## src/rtl/s_mem_sequencer.sv

```systemverilog
// s_mem_sequencer: steps init -> shuffle -> decrypt phase blocks and muxes their S-memory ports onto one port.
// Latency: start -> INIT (with launch pulse) next edge; sampled finish outside the pulse cycle -> next phase next edge.
// Backpressure: none; each phase waits on its finish level. Macro S_MEM_SEQUENCER_TIMEOUT_EN adds a per-phase abort to ERR.
module s_mem_sequencer #(
  parameter int unsigned TIMEOUT_CYCLES = 4096
) (
  input  logic       clk,
  input  logic       reset_n,
  input  logic       start,
  output logic       init_start,
  output logic       shuffle_start,
  output logic       decrypt_start,
  input  logic       init_finish,
  input  logic       shuffle_finish,
  input  logic       decrypt_finish,
  input  logic [7:0] init_addr,
  input  logic [7:0] shuffle_addr,
  input  logic [7:0] decrypt_addr,
  input  logic [7:0] init_data,
  input  logic [7:0] shuffle_data,
  input  logic [7:0] decrypt_data,
  input  logic       init_wren,
  input  logic       shuffle_wren,
  input  logic       decrypt_wren,
  output logic [7:0] mem_address,
  output logic [7:0] mem_data,
  output logic       mem_wren,
  output logic [2:0] phase,
  output logic       busy,
  output logic       done,
  output logic       error
);

  typedef enum logic [2:0] {
    S_IDLE    = 3'd0,
    S_INIT    = 3'd1,
    S_SHUFFLE = 3'd2,
    S_DECRYPT = 3'd3,
    S_DONE    = 3'd4,
    S_ERR     = 3'd5
  } state_t;

  state_t      state_q, state_d;
  logic        init_start_q, init_start_d;
  logic        shuffle_start_q, shuffle_start_d;
  logic        decrypt_start_q, decrypt_start_d;
  logic        busy_q, busy_d;
  logic        done_q, done_d;
  logic        error_q, error_d;
  logic [15:0] cnt_q, cnt_d;
  logic        pulse_cycle;
  logic        entering;
  logic        in_phase;
  logic        timeout_hit;

`ifdef S_MEM_SEQUENCER_TIMEOUT_EN
  // Abort a phase once its cycle counter reaches the last allowed cycle
  localparam logic [15:0] CNT_LAST = 16'(TIMEOUT_CYCLES - 1);
  assign timeout_hit = (cnt_q == CNT_LAST);
`else
  // No abort: phases wait for their finish indefinitely
  logic [15:0] unused_cnt_last;
  assign unused_cnt_last = 16'(TIMEOUT_CYCLES - 1);
  assign timeout_hit     = 1'b0;
`endif

  // Next state, launch pulses, phase counter and status flags
  always_comb begin
    state_d     = state_q;
    // A finish seen during the launch cycle is a stale level from the previous run
    pulse_cycle = init_start_q | shuffle_start_q | decrypt_start_q;
    case (state_q)
      S_IDLE:    if (start) state_d = S_INIT;
      S_INIT:    if (init_finish && !pulse_cycle) state_d = S_SHUFFLE;
                 else if (timeout_hit) state_d = S_ERR;
      S_SHUFFLE: if (shuffle_finish && !pulse_cycle) state_d = S_DECRYPT;
                 else if (timeout_hit) state_d = S_ERR;
      S_DECRYPT: if (decrypt_finish && !pulse_cycle) state_d = S_DONE;
                 else if (timeout_hit) state_d = S_ERR;
      S_DONE:    if (start) state_d = S_INIT;
      S_ERR:     if (start) state_d = S_INIT;
      default:   state_d = S_IDLE;
    endcase

    entering = (state_d != state_q);
    in_phase = (state_q == S_INIT) || (state_q == S_SHUFFLE) || (state_q == S_DECRYPT);

    init_start_d    = entering && (state_d == S_INIT);
    shuffle_start_d = entering && (state_d == S_SHUFFLE);
    decrypt_start_d = entering && (state_d == S_DECRYPT);

    if (entering) begin
      cnt_d = 16'd0;
    end else if (in_phase && (cnt_q != 16'hFFFF)) begin
      cnt_d = cnt_q + 16'd1;
    end else begin
      cnt_d = cnt_q;
    end

    busy_d  = (state_d == S_INIT) || (state_d == S_SHUFFLE) || (state_d == S_DECRYPT);
    done_d  = (state_d == S_DONE);
    error_d = (state_d == S_ERR);
  end

  // State and registered outputs, cleared asynchronously on reset
  always_ff @(posedge clk or negedge reset_n) begin
    if (!reset_n) begin
      state_q         <= S_IDLE;
      init_start_q    <= 1'b0;
      shuffle_start_q <= 1'b0;
      decrypt_start_q <= 1'b0;
      busy_q          <= 1'b0;
      done_q          <= 1'b0;
      error_q         <= 1'b0;
      cnt_q           <= 16'd0;
    end else begin
      state_q         <= state_d;
      init_start_q    <= init_start_d;
      shuffle_start_q <= shuffle_start_d;
      decrypt_start_q <= decrypt_start_d;
      busy_q          <= busy_d;
      done_q          <= done_d;
      error_q         <= error_d;
      cnt_q           <= cnt_d;
    end
  end

  // Memory port follows the phase owning the current state; idle elsewhere so stray writes never pass
  always_comb begin
    mem_address = 8'h00;
    mem_data    = 8'h00;
    mem_wren    = 1'b0;
    case (state_q)
      S_INIT: begin
        mem_address = init_addr;
        mem_data    = init_data;
        mem_wren    = init_wren;
      end
      S_SHUFFLE: begin
        mem_address = shuffle_addr;
        mem_data    = shuffle_data;
        mem_wren    = shuffle_wren;
      end
      S_DECRYPT: begin
        mem_address = decrypt_addr;
        mem_data    = decrypt_data;
        mem_wren    = decrypt_wren;
      end
      default: begin
        mem_address = 8'h00;
        mem_data    = 8'h00;
        mem_wren    = 1'b0;
      end
    endcase
  end

  assign init_start    = init_start_q;
  assign shuffle_start = shuffle_start_q;
  assign decrypt_start = decrypt_start_q;
  assign phase         = state_q;
  assign busy          = busy_q;
  assign done          = done_q;
  assign error         = error_q;

endmodule

```

## config.mk

```make
export PLATFORM = ihp-sg13g2
export DESIGN_NAME = s_mem_sequencer
export DESIGN_NICKNAME = d
export VERILOG_FILES = /design/src/rtl/s_mem_sequencer.sv
export SDC_FILE = /design/constraint.sdc
export NUM_CORES = 1
export LEC_CHECK = 0
export BUFFER_PORTS_ARGS = -buffer_cell sg13g2_buf_4
export CAP_MARGIN = 20
export CORE_AREA = 17 17 80 83
export DETAILED_ROUTE_END_ITERATION = 8
export DIE_AREA = 0 0 97 100
export PLACE_DENSITY = 0.76
export SETUP_SLACK_MARGIN = 0.5
export SLEW_MARGIN = 20
export SYNTH_ARGS = -nofsm -noshare
export SYNTH_HDL_FRONTEND = slang
export SYNTH_SLANG_ARGS = --single-unit
```

## constraint.sdc

```tcl
create_clock -name clk -period 1.2 [get_ports clk]
set_input_delay 0.18 -clock clk [delete_from_list [all_inputs] [get_ports clk]]
set_output_delay 0.18 -clock clk [all_outputs]
set_load 0.02 [all_outputs]
```

# ---- After elaboration in Yosys (flattened, before gate mapping)
# Cells that the tools add are included.
dict set report word_totals {
  ff_bits 9
  word_cells 39
}
dict set report classes {
  bitwise_logic 2
  n_eq_ne 11
  muxes 8
  reduce_logical 11
}
# op count
set ops {}
lappend ops {{8-bit case mux with 3 select lines} 2}
lappend ops {{3-bit by 2-bit == test with 1-bit output (second input constant)} 4}
lappend ops {{3-bit == test (second input constant)} 4}
lappend ops {{3-bit 2-to-1 mux} 4}
lappend ops {{3-bit case mux with 4 select lines} 1}
lappend ops {{3-bit by 1-bit == test with 1-bit output (second input constant)} 2}
lappend ops {{1-bit logical AND} 6}
lappend ops {{3-bit logical NOT} 1}
lappend ops {{3-bit inequality test} 1}
lappend ops {{1-bit case mux with 3 select lines} 1}
lappend ops {{3-bit OR reduction} 1}
lappend ops {{1-bit logical OR} 2}
lappend ops {{1-bit OR} 2}
lappend ops {{1-bit logical NOT} 1}

# ---- Logic depth before layout (Yosys ltp)
# Gate-level depths: netlist (run 1).
dict set report depth {
  depth_word 9
  depth_mapped 5
}

# ---- Worst setup path before layout (run 1)
# Ideal clock, no wire load.
dict set report synth_timing {
  path_kind {register to output}
  startpoint {register state_q[1] (netlist: phase[1])}
  endpoint {output port mem_address[0]}
  t_arrival_ps 882
  slack_ps 138
  path_buffers 1
  path_stages_with_launch 5
  path_cell_list {dfrbpq_1 -> nor2b_2 -> buf_2 -> a22oi_1 -> nor2_1}
}
dict set report synth_between {
  elab_chain_cells 2
  word_cells_on_any_way 4
  classes_between {3 x eq/ne; 1 x mux}
}
# item line_no
set synth_lines {}
lappend synth_lines {{from (decl)} 43} ;# state_t state_q, state_d;
lappend synth_lines {{from (signal assigned)} 117} ;# state_q <= state_d;
lappend synth_lines {{3-bit by 2-bit == test with 1-bit output / 3-bit by 1-bit == test with 1-bit output (equally long branches)} 133} ;# case (state_q)
lappend synth_lines {{8-bit case mux with 3 select lines *} 133}
lappend synth_lines {{to (decl)} 25} ;# output logic [7:0] mem_address,
# Mark *: on every way between the ends. The rest lies on a longest branch, timed or not.

# ---- Final worst setup path (run 1)
dict set report layout_timing {
  startpoint {register state_q[1] (netlist: phase[1])}
  endpoint {output port mem_address[2]}
}
# Same word-level chain as after synthesis.

==> results of run 1 <==
timing repair:
| item | 4_1_cts | 5_1_grt |
|---|---|---|
| setup endpoints to repair | 28 | 30 |
| setup buffers | 13 | 5 |
| gates resized for setup | 25 | 24 |
| pin swaps | 3 | 26 |
critical path, cell delays in order (launching register included):
cell and delay, ns:
sg13g2_dfrbpq_2 0.24, sg13g2_nor2b_2 0.18, sg13g2_buf_2 0.13, sg13g2_a22oi_1 0.10
sg13g2_nor2_2 0.09, sg13g2_buf_8 0.09
registers in the layout, summed over array words and instances (netlist names):
name           count
shuffle_start      1
busy               1
error              1
phase              3
decrypt_start      1
done               1
init_start         1
per-layer routing:
layer,vias up,GRT usage [%]
Metal4,0,0
Metal3,31,13.5
Metal1,578,-
Metal5,-,0
Metal2,539,19.0
power by group through the flow:
stage,registers [mW],clock network [mW],logic [mW]
floorplan,0.689,0,1.12
global placement,0.634,0,1.79
detailed placement,0.639,0,1.81
CTS,0.627,0.116,2.20
global route,0.636,0.129,2.80
finish,0.629,0.113,2.66
cell type report:
type | count | area [um2] | share of cell area, %
flip-flops and latches | 9 | 450 | 13.6
clock inverters | 1 | 5.44 | 0.165
inverters | 5 | 29.0 | 0.879
repair buffers | 113 | 1840 | 55.8
multi-input cells | 76 | 949 | 28.7
clock buffers | 3 | 27.2 | 0.824
cells by family after synthesis:
group / count (synthesis) / synth area share [%]
AND/OR/NAND/NOR: 38 / 23.7
AO/OA/AOI/OAI: 21 / 15.5
multiplexers: 17 / 21.5
buffers and inverters: 12 / 8.49
flip-flops: 9 / 30.8
how the worst max path moves through the flow:
stage	startpoint	to	slack (ns)
finish	phase[1]	mem_address[2]	0.04
CTS	phase[1]	mem_data[2]	0.08
floorplan	phase[1]	mem_address[0]	0.28
global route	phase[1]	mem_address[2]	-0.02
detailed placement	phase[1]	mem_address[6]	0.18
global placement	phase[1]	mem_address[2]	0.22
cells in the final DEF, fill, tap and decap left out, drive strengths merged, types with 2 or more instances in the layout:
master,count
nand2b,3
nand3,2
nor2,18
mux2,17
dfrbpq,9
buf,116
nand2,2
o21ai,2
a22oi,18
inv,6
nor2b,4
and2,3
==> out/summary.txt, run 1 <==
result of the run: completed
clock-pin slew on the worst setup and hold paths: 0.05 ns
maximum vdd ir drop: 15.7 mV
worst rel slew slack: 93.1%
final routed wire length divided by cell count: 28.6 um
aggregate global-route resource usage: 7.95%
count of fill cells added during filler insertion: 116
Metal3 Wirelength: 2.81 mm
FF-to-FF path depth: 6
overall via count from detail_route: 1,148
effective utilization at floorplan: 38.0%
tap cell count: 0
# placed instances: 185
final count of hold timing violations: 0
internal power: 2.20 mW
Post-Layout Inst Area: 3300 um2
ranking of synthesized cells by area: sg13g2_dfrbpq_1 (31%), sg13g2_mux2_1 (22%), sg13g2_a22oi_1 (14%)
DRT antenna net count: 0
Worst Setup End Kind: output port
largest net degree at the start of global routing: 9
sequential element share of the synthesized area: 30.8%
IO Port Bufs: 82
# rows: 16
transition time of the tightest slew-check pin: 0.174 ns
Commonest cells post-synth: sg13g2_a22oi_1 (18), sg13g2_nor2_1 (18), sg13g2_mux2_1 (17)
fraction of power consumed by combinational cells: 78.2%
post-route clock period utilization: 96.9%
placement-stage cell area: 2710 um2
worst-path fanout max: 5
Max Buffers Root-to-Sink: 2
global placement routability congestion: 0.627
number of warnings reported in the yosys synthesis log: 1
post-synthesis instance total: 97
max_cap viols: 0
final WL: 5.91 mm
area of the die: 9700 um2
Worst Setup Path Type: reg -> out
Metal2 routed wirelength after detailed routing: 2.95 mm
1st-iter DRT viols: 94
Max Fclk: 860 MHz
highest routing layer actually used: Metal4
count of antenna diodes in the layout: 0
clock latency at the later pin of the worst-skew pair: 0.15 ns
clock root buffer: sg13g2_buf_2
number of global-route vias before repair: 1,151
Cell variety after synth: 24
DP Worst Slack: 0.181 ns
total of endpoints with negative setup slack in the final report: 0
skew final: 0.00446 ns
Setup WS post-layout: 0.0372 ns
Required @ worst endpoint: 1.02 ns
average cell area after synthesis: 14.8 um2
Yosys top cell by area: sg13g2_dfrbpq_1
FF-to-FF End: busy
Mapped Nets: 154
setup repair after global routing missed its margin: true
type of the most critical hold path: in -> async
source of the worst register-to-register timing path: phase[1]
Register-to-Register Setup Slack: 0.14 ns
hold buffers post-CTS: 0
switch share: 35.3%
CP arrival: 0.98 ns
Final Critical Period: 1.16 ns
# IOs: 83
final-report max-slew violation count: 0
overall die height: 100 um
Mapped Area: 1430 um2
post-synthesis sequential element count: 9
final setup TNS: 0 ns
final core utilization: 87.5%
global route total overflow: 0
router iterations before antenna repair: 4
placeable core region: 3770 um2
number of vias per cell after detailed routing: 5.55
htree depth: 1
number of clock sinks: 9
share of layout cells above drive strength 1: 62.3%
half-perimeter wire length after detailed placement: 4.48 mm
final layout net count: 265
drc violations: 0
leakage component of the power: 80.1 nW
first-pass GRT wire length: 8.24 mm
part of the total power dissipated in the clock network: 3.3%
wire length on Metal4: 149 um
clock tree from TritonCTS: built
total power divided by cell area: 1030 nW/um2
element type at the critical path start: register
net switching power figure: 1.20 mW
antenna violations before repair: 0
number of max-fanout violations in the final report: 0
dominant register cell in the synthesized netlist: sg13g2_dfrbpq_1
sequential fraction of design power: 18.5%
final non-filler cell total: 207
tightest hold margin: 0.203 ns
clock buffers created by TritonCTS: 3
total design power: 3.41 mW
floorplan die width: 97 um
share of Yosys cell area claimed by the top area cell type: 30.8%
Area growth, synth to finish: 130%
(Power assumes the default switching activity.)
==> run 2: changes to the inputs <==
--- a/config.mk
+++ b/config.mk
@@ -5,12 +5,13 @@
 export SDC_FILE = /design/constraint.sdc
 export NUM_CORES = 1
 export LEC_CHECK = 0
+export ABC_AREA = 1
 export BUFFER_PORTS_ARGS = -buffer_cell sg13g2_buf_4
 export CAP_MARGIN = 20
 export CORE_AREA = 17 17 80 83
 export DETAILED_ROUTE_END_ITERATION = 8
 export DIE_AREA = 0 0 97 100
-export PLACE_DENSITY = 0.76
+export PLACE_DENSITY = 0.74
 export SETUP_SLACK_MARGIN = 0.5
 export SLEW_MARGIN = 20
 export SYNTH_ARGS = -nofsm -noshare
==> run 2 against run 1 <==
Net effect:
- critical path depth is 6 higher
- final area is 8.2% lower
- worst setup slack gained 0.026 ns
- routed wire length fell by 2.5%
- sequential share of layout area rose by 1.3 points
- sequential cell count stayed put
- clock-buffer cell count unchanged
- cell count increased by 13%
- worst hold slack got worse by 0.014 ns
- critical path type is now reg -> reg
- largest cell class unchanged
- highest routed layer unchanged
==> out/summary.txt, run 2 <==
htree depth: 1
clock latency at the later pin of the worst-skew pair: 0.16 ns
count of fill cells added during filler insertion: 164
tap cell count: 0
number of clock sinks: 9
global route total overflow: 0
number of vias per cell after detailed routing: 5.00
effective utilization at floorplan: 36.1%
Final Critical Period: 1.14 ns
Cell variety after synth: 17
FF-to-FF End: decrypt_start
number of global-route vias before repair: 1,172
1st-iter DRT viols: 67
final WL: 5.77 mm
dominant register cell in the synthesized netlist: sg13g2_dfrbpq_1
router iterations before antenna repair: 4
Mapped Area: 1360 um2
leakage component of the power: 83.7 nW
DRT antenna net count: 0
max_cap viols: 0
Max Fclk: 880 MHz
floorplan die width: 97 um
overall die height: 100 um
# IOs: 83
antenna violations before repair: 0
Required @ worst endpoint: 1.24 ns
overall via count from detail_route: 1,165
first-pass GRT wire length: 8.09 mm
# rows: 16
half-perimeter wire length after detailed placement: 4.51 mm
post-route clock period utilization: 94.7%
highest-count cells in the layout ignoring fill and taps: sg13g2_buf_4 (79), sg13g2_nand2_1 (35), sg13g2_nand2_2 (25), sg13g2_nand3_1 (19), sg13g2_buf_1 (15)
ranking of synthesized cells by area: sg13g2_dfrbpq_1 (32%), sg13g2_nand2_1 (30%), sg13g2_nand3_1 (13%)
IO Port Bufs: 82
number of warnings reported in the yosys synthesis log: 1
clock tree from TritonCTS: built
final layout net count: 291
share of Yosys cell area claimed by the top area cell type: 32.4%
Commonest cells post-synth: sg13g2_nand2_1 (57), sg13g2_nand3_1 (19), sg13g2_dfrbpq_1 (9)
final routed wire length divided by cell count: 24.7 um
setup repair after global routing missed its margin: true
total power divided by cell area: 930 nW/um2
drc violations: 0
clock-pin slew on the worst setup and hold paths: 0.05 ns
hold buffers post-CTS: 0
Worst Setup Path Type: reg -> reg
skew final: 0.00170 ns
final-report max-slew violation count: 0
area of the die: 9700 um2
average cell area after synthesis: 11.5 um2
Post-Layout Inst Area: 3030 um2
transition time of the tightest slew-check pin: 0.225 ns
result of the run: completed
worst-path fanout max: 3
most numerous cell in the Yosys netlist: sg13g2_nand2_1
share of layout cells above drive strength 1: 62.7%
Yosys top cell by area: sg13g2_dfrbpq_1
FF-to-FF path depth: 11
Area growth, synth to finish: 123%
final count of hold timing violations: 0
Register-to-Register Setup Slack: 0.06 ns
number of max-fanout violations in the final report: 0
placeable core region: 3770 um2
count of antenna diodes in the layout: 0
Mapped Nets: 176
sequential element share of the synthesized area: 32.4%
clock root buffer: sg13g2_buf_2
post-synthesis instance total: 119
global placement routability congestion: 0.606
type of the most critical hold path: in -> async
number of flip-flops in the largest register: 3
aggregate global-route resource usage: 7.91%
Worst Setup SP: phase[2]
CP arrival: 1.18 ns
tightest hold margin: 0.189 ns
clock buffers created by TritonCTS: 3
most frequent standard cell in the layout excluding fill and tap cells: sg13g2_buf_4
post-synthesis sequential element count: 9
total of endpoints with negative setup slack in the final report: 0
source of the worst register-to-register timing path: phase[2]
largest net degree at the start of global routing: 9
Max Buffers Root-to-Sink: 2
element type at the critical path start: register
maximum vdd ir drop: 9.18 mV
placement-stage cell area: 2600 um2
worst rel slew slack: 91.0%
Worst Setup End Kind: register
==> run 2: changes by cell type after synthesis, sizes merged, moves of 3 or more <==
| cell | delta |
|---|---|
| nand2 | +58 |
| a22oi | -18 |
| mux2 | -17 |
| nand3 | +17 |
| nor2 | -9 |
| and2 | -3 |
| buf | -3 |
| inv | +3 |
| nand2b | -3 |
| nor3 | +3 |
==> run 2: worst max path at each step <==
stage | cells after the start | slack [ns] | to
finish | 11 | 0.06 | decrypt_start
global route | 6 | -0.03 | mem_data[5]
CTS | 7 | 0.08 | mem_data[5]
detailed placement | 7 | 0.16 | mem_data[2]
global placement | 7 | 0.19 | mem_wren
floorplan | 6 | 0.31 | mem_address[0]
==> run 2: repair_timing <==
action                     4_1_cts  5_1_grt
setup buffers                   15        9
resized for setup               25       21
pin swaps                        7        9
setup endpoints to repair       27       30
==> run 2: cell type report <==
cell class                      instances  area [um2]  area share [%]
Clock inverter                          1        5.44           0.180
Inverter                                8        58.1            1.92
Clock buffer                            3        27.2           0.898
Timing Repair Buffer                  114        1590            52.4
Sequential cell                         9         452            14.9
Multi-Input combinational cell         98         900            29.7
==> run 2: stage by stage <==
| step | cells | setup WS, ns | util [%] | total power [mW] | TNS [ns] |
|---|---|---|---|---|---|
| 2_1_floorplan | 119 | 0.308 | - | 1.49 | 0 |
| 3_3_place_gp | 205 | 0.191 | 68.9 | 2.23 | 0 |
| 3_5_place_dp | 205 | 0.160 | 68.9 | 2.26 | 0 |
| 4_1_cts | 224 | 0.0801 | 75.6 | 2.60 | 0 |
| 5_1_grt | 233 | -0.0327 | 80.3 | 3.00 | -0.300 |
| 6_report | 233 | 0.0631 | 80.3 | 2.82 | 0 |
==> run 2: worst max-delay path, cell delays in order, from the launching register on <==
cell             delay (ns)
sg13g2_dfrbpq_2        0.21
sg13g2_nor2_1          0.08
sg13g2_nand2_2         0.10
sg13g2_buf_1           0.10
sg13g2_buf_1           0.06
sg13g2_buf_1           0.07
sg13g2_buf_1           0.07
sg13g2_nor2b_2         0.07
sg13g2_nand2_2         0.08
sg13g2_buf_1           0.08
sg13g2_buf_1           0.06
sg13g2_inv_1           0.04
==> run 2: kinds of logic after synthesis <==
| group | Yosys count | synth area share [%] |
|---|---|---|
| and+or+nand+nor | 96 | 57.4 |
| AOI/OAI and AO/OA | 2 | 1.73 |
| buffers and inverters | 12 | 8.52 |
| DFF | 9 | 32.4 |
==> run 2: power by group <==
group	internal [mW]	switching, mW
clock network	0.0521	0.0629
logic	1.08	1.00
registers	0.564	0.0575
total	1.70	1.12
==> run 2: metal layers <==
| metal | part of all wire (%) | track usage (%) | wire [um] |
|---|---|---|---|
| Metal2 | 55 | 21.2 | 3150 |
| Metal3 | 43 | 11.8 | 2460 |
| Metal4 | 2.7 | 0 | 156 |
| Metal5 | 0 | 0 | 0 |
==> run 3: changes to the inputs <==
--- a/config.mk
+++ b/config.mk
@@ -12,6 +12,7 @@
 export DETAILED_ROUTE_END_ITERATION = 8
 export DIE_AREA = 0 0 97 100
 export PLACE_DENSITY = 0.74
+export RECOVER_POWER = 25
 export SETUP_SLACK_MARGIN = 0.5
 export SLEW_MARGIN = 20
 export SYNTH_ARGS = -nofsm -noshare
==> constraint.sdc (replaced) <==
create_clock -name clk -period 1.09 [get_ports clk]
set_input_delay 0.1635 -clock clk [delete_from_list [all_inputs] [get_ports clk]]
set_output_delay 0.1635 -clock clk [all_outputs]
set_load 0.02 [all_outputs]
==> run 3 against run 2 <==
Net effect:
- the flow now finishes with violations (negative setup slack)
- sequential cell count stayed put
- cell count shrank 2.6%
- power rose by 12%
- routed wire length is 2.1% higher
- non-clock buffer count down 6
- critical endpoint is now mem_wren
- combinational power increased by 12%
- worst setup slack got worse by 0.12 ns
- sequential power rose by 14%
- clock skew shrank 0.00092 ns
- global-route usage increased by 0.37 points
- first-iteration DRC count is 15% lower
==> out/summary.txt, run 3 (synthesis gave the netlist of run 2 again) <==
result of the run: complete, but fails checks
violations in the final reports: negative setup slack
type of the most critical hold path: in -> reg
transition time of the tightest slew-check pin: 0.228 ns
CP arrival: 0.99 ns
antenna violations before repair: 0
cell-by-cell listing of the critical path: inv_4 > nand2_2 > nor2b_2 > buf_2 > nand2_2 > nand3_1 > buf_4
leakage component of the power: 85.9 nW
largest net degree at the start of global routing: 9
number of clock sinks: 9
Metal2 routed wirelength after detailed routing: 3.31 mm
total power divided by cell area: 1040 nW/um2
clock buffers created by TritonCTS: 3
clock tree from TritonCTS: built
clock latency at the later pin of the worst-skew pair: 0.16 ns
# IOs: 83
hold worst-path end: decrypt_start
total of endpoints with negative setup slack in the final report: 20
Area growth, synth to finish: 122%
Max Fclk: 869 MHz
hold path start: shuffle_finish
wire length on Metal4: 116 um
final core utilization: 80.3%
skew final: 0.000774 ns
Max Buffers Root-to-Sink: 2
half-perimeter wire length after detailed placement: 4.67 mm
first-pass GRT wire length: 8.36 mm
internal power: 1.88 mW
number of flip-flops in the largest register: 3
area of the die: 9700 um2
source of the worst register-to-register timing path: phase[2]
count of buffer and inverter cells on the critical path: 3
worst-path fanout max: 5
overall die height: 100 um
1st-iter DRT viols: 57
final non-filler cell total: 227
worst rel slew slack: 90.9%
tap cell count: 0
IO Port Bufs: 82
cell depth of the worst min-delay path: 4
FF-to-FF End: busy
share of layout cells above drive strength 1: 64.3%
DP Worst Slack: 0.0647 ns
clock root buffer: sg13g2_buf_2
final-report max-slew violation count: 0
final count of hold timing violations: 0
Worst Setup Path Type: reg -> out
Crit-path slowest cell: sg13g2_dfrbpq_2
router iterations before antenna repair: 4
number of global-route vias before repair: 1,149
drc violations: 0
FF-to-FF path depth: 12
final layout net count: 285
aggregate global-route resource usage: 8.28%
final WL: 5.89 mm
htree depth: 1
global placement routability congestion: 0.611
post-route clock period utilization: 106%
Setup WS post-layout: -0.0613 ns
DRT antenna net count: 0
Worst Setup End Kind: output port
switch share: 40.3%
Metal3 Wirelength: 2.46 mm
effective utilization at floorplan: 36.1%
final setup TNS: -0.479 ns
# rows: 16
number of max-fanout violations in the final report: 0
# placed instances: 204
element type at the critical path start: register
fraction of power consumed by combinational cells: 73.7%
sequential fraction of design power: 22.3%
cell mode on critical path: sg13g2_nand2_2
max_cap viols: 0
highest-count cells in the layout ignoring fill and taps: sg13g2_buf_4 (74), sg13g2_nand2_1 (31), sg13g2_nand2_2 (29), sg13g2_nand3_1 (19), sg13g2_buf_1 (15)
overall via count from detail_route: 1,118
part of the total power dissipated in the clock network: 4.0%
most frequent standard cell in the layout excluding fill and tap cells: sg13g2_buf_4
cell family with the largest share of critical-path delay: simple AND/OR/NAND/NOR gates
final routed wire length divided by cell count: 25.9 um
number of vias per cell after detailed routing: 4.93
setup repair after global routing missed its margin: true
clock-pin slew on the worst setup and hold paths: 0.05 ns
net switching power figure: 1.27 mW
number of logic stages on the critical path including buffering: 7
delay of the slowest cell on the worst path: 0.21 ns
count of antenna diodes in the layout: 0
maximum vdd ir drop: 12.3 mV
floorplan die width: 97 um
Register-to-Register Setup Slack: -0.03 ns
Required @ worst endpoint: 0.93 ns
placeable core region: 3770 um2
global route total overflow: 0
tightest hold margin: 0.240 ns
Final Critical Period: 1.15 ns
## run 3: cell type report
type                            count  area [um2]
Timing Repair Buffer              108        1560
Clock inverter                      1        5.44
Inverter                            8        58.1
Fill cell                         153         744
Multi-Input combinational cell     98         922
Clock buffer                        3        27.2
Sequential cell                     9         454
## run 3: power groups by stage
stage	Clock, mW	Combinational [mW]	Sequential [mW]
4_1_cts	0.126	2.19	0.694
3_3_place_gp	0	1.74	0.683
6_report	0.127	2.32	0.705
3_5_place_dp	0	1.77	0.688
2_1_floorplan	0	0.900	0.738
5_1_grt	0.148	2.48	0.712
## run 3: worst max path at each step
stage	start	to	slack, ns
final	phase[2]	mem_wren	-0.06
after global routing	phase[2]	mem_wren	-0.14
after CTS	phase[2]	mem_data[2]	-0.03
after detailed placement	phase[2]	mem_data[3]	0.06
after global placement	phase[2]	mem_data[2]	0.11
after floorplan	phase[2]	mem_address[0]	0.21
## run 3: through the flow
| step | instance area, um2 | total power, mW |
|---|---|---|
| 2_1_floorplan | 1400 | 1.64 |
| 3_3_place_gp | 2580 | 2.42 |
| 3_5_place_dp | 2580 | 2.46 |
| 4_1_cts | 2940 | 3.01 |
| 5_1_grt | 3030 | 3.34 |
| 6_report | 3030 | 3.16 |
## run 3: routing by layer
layer   GRT usage, %  vias up  part of all wire (%)
Metal5             0        -                     0
Metal4         0.320        0                   2.0
Metal3          11.8       20                    42
Metal2          22.6      500                    56
Metal1             -      598                     -
## run 3: tightest hold or removal path: stages
cell and delay [ns]:
sg13g2_buf_4 0.06, sg13g2_nor2b_2 0.08, sg13g2_nand2_2 0.04, sg13g2_inv_1 0.03
## run 3: repair_timing
item	in CTS	in global routing
setup endpoints to repair	35	35
setup buffers	15	4
gates resized for setup	42	14
hold buffers	0	0
pin swaps	7	7
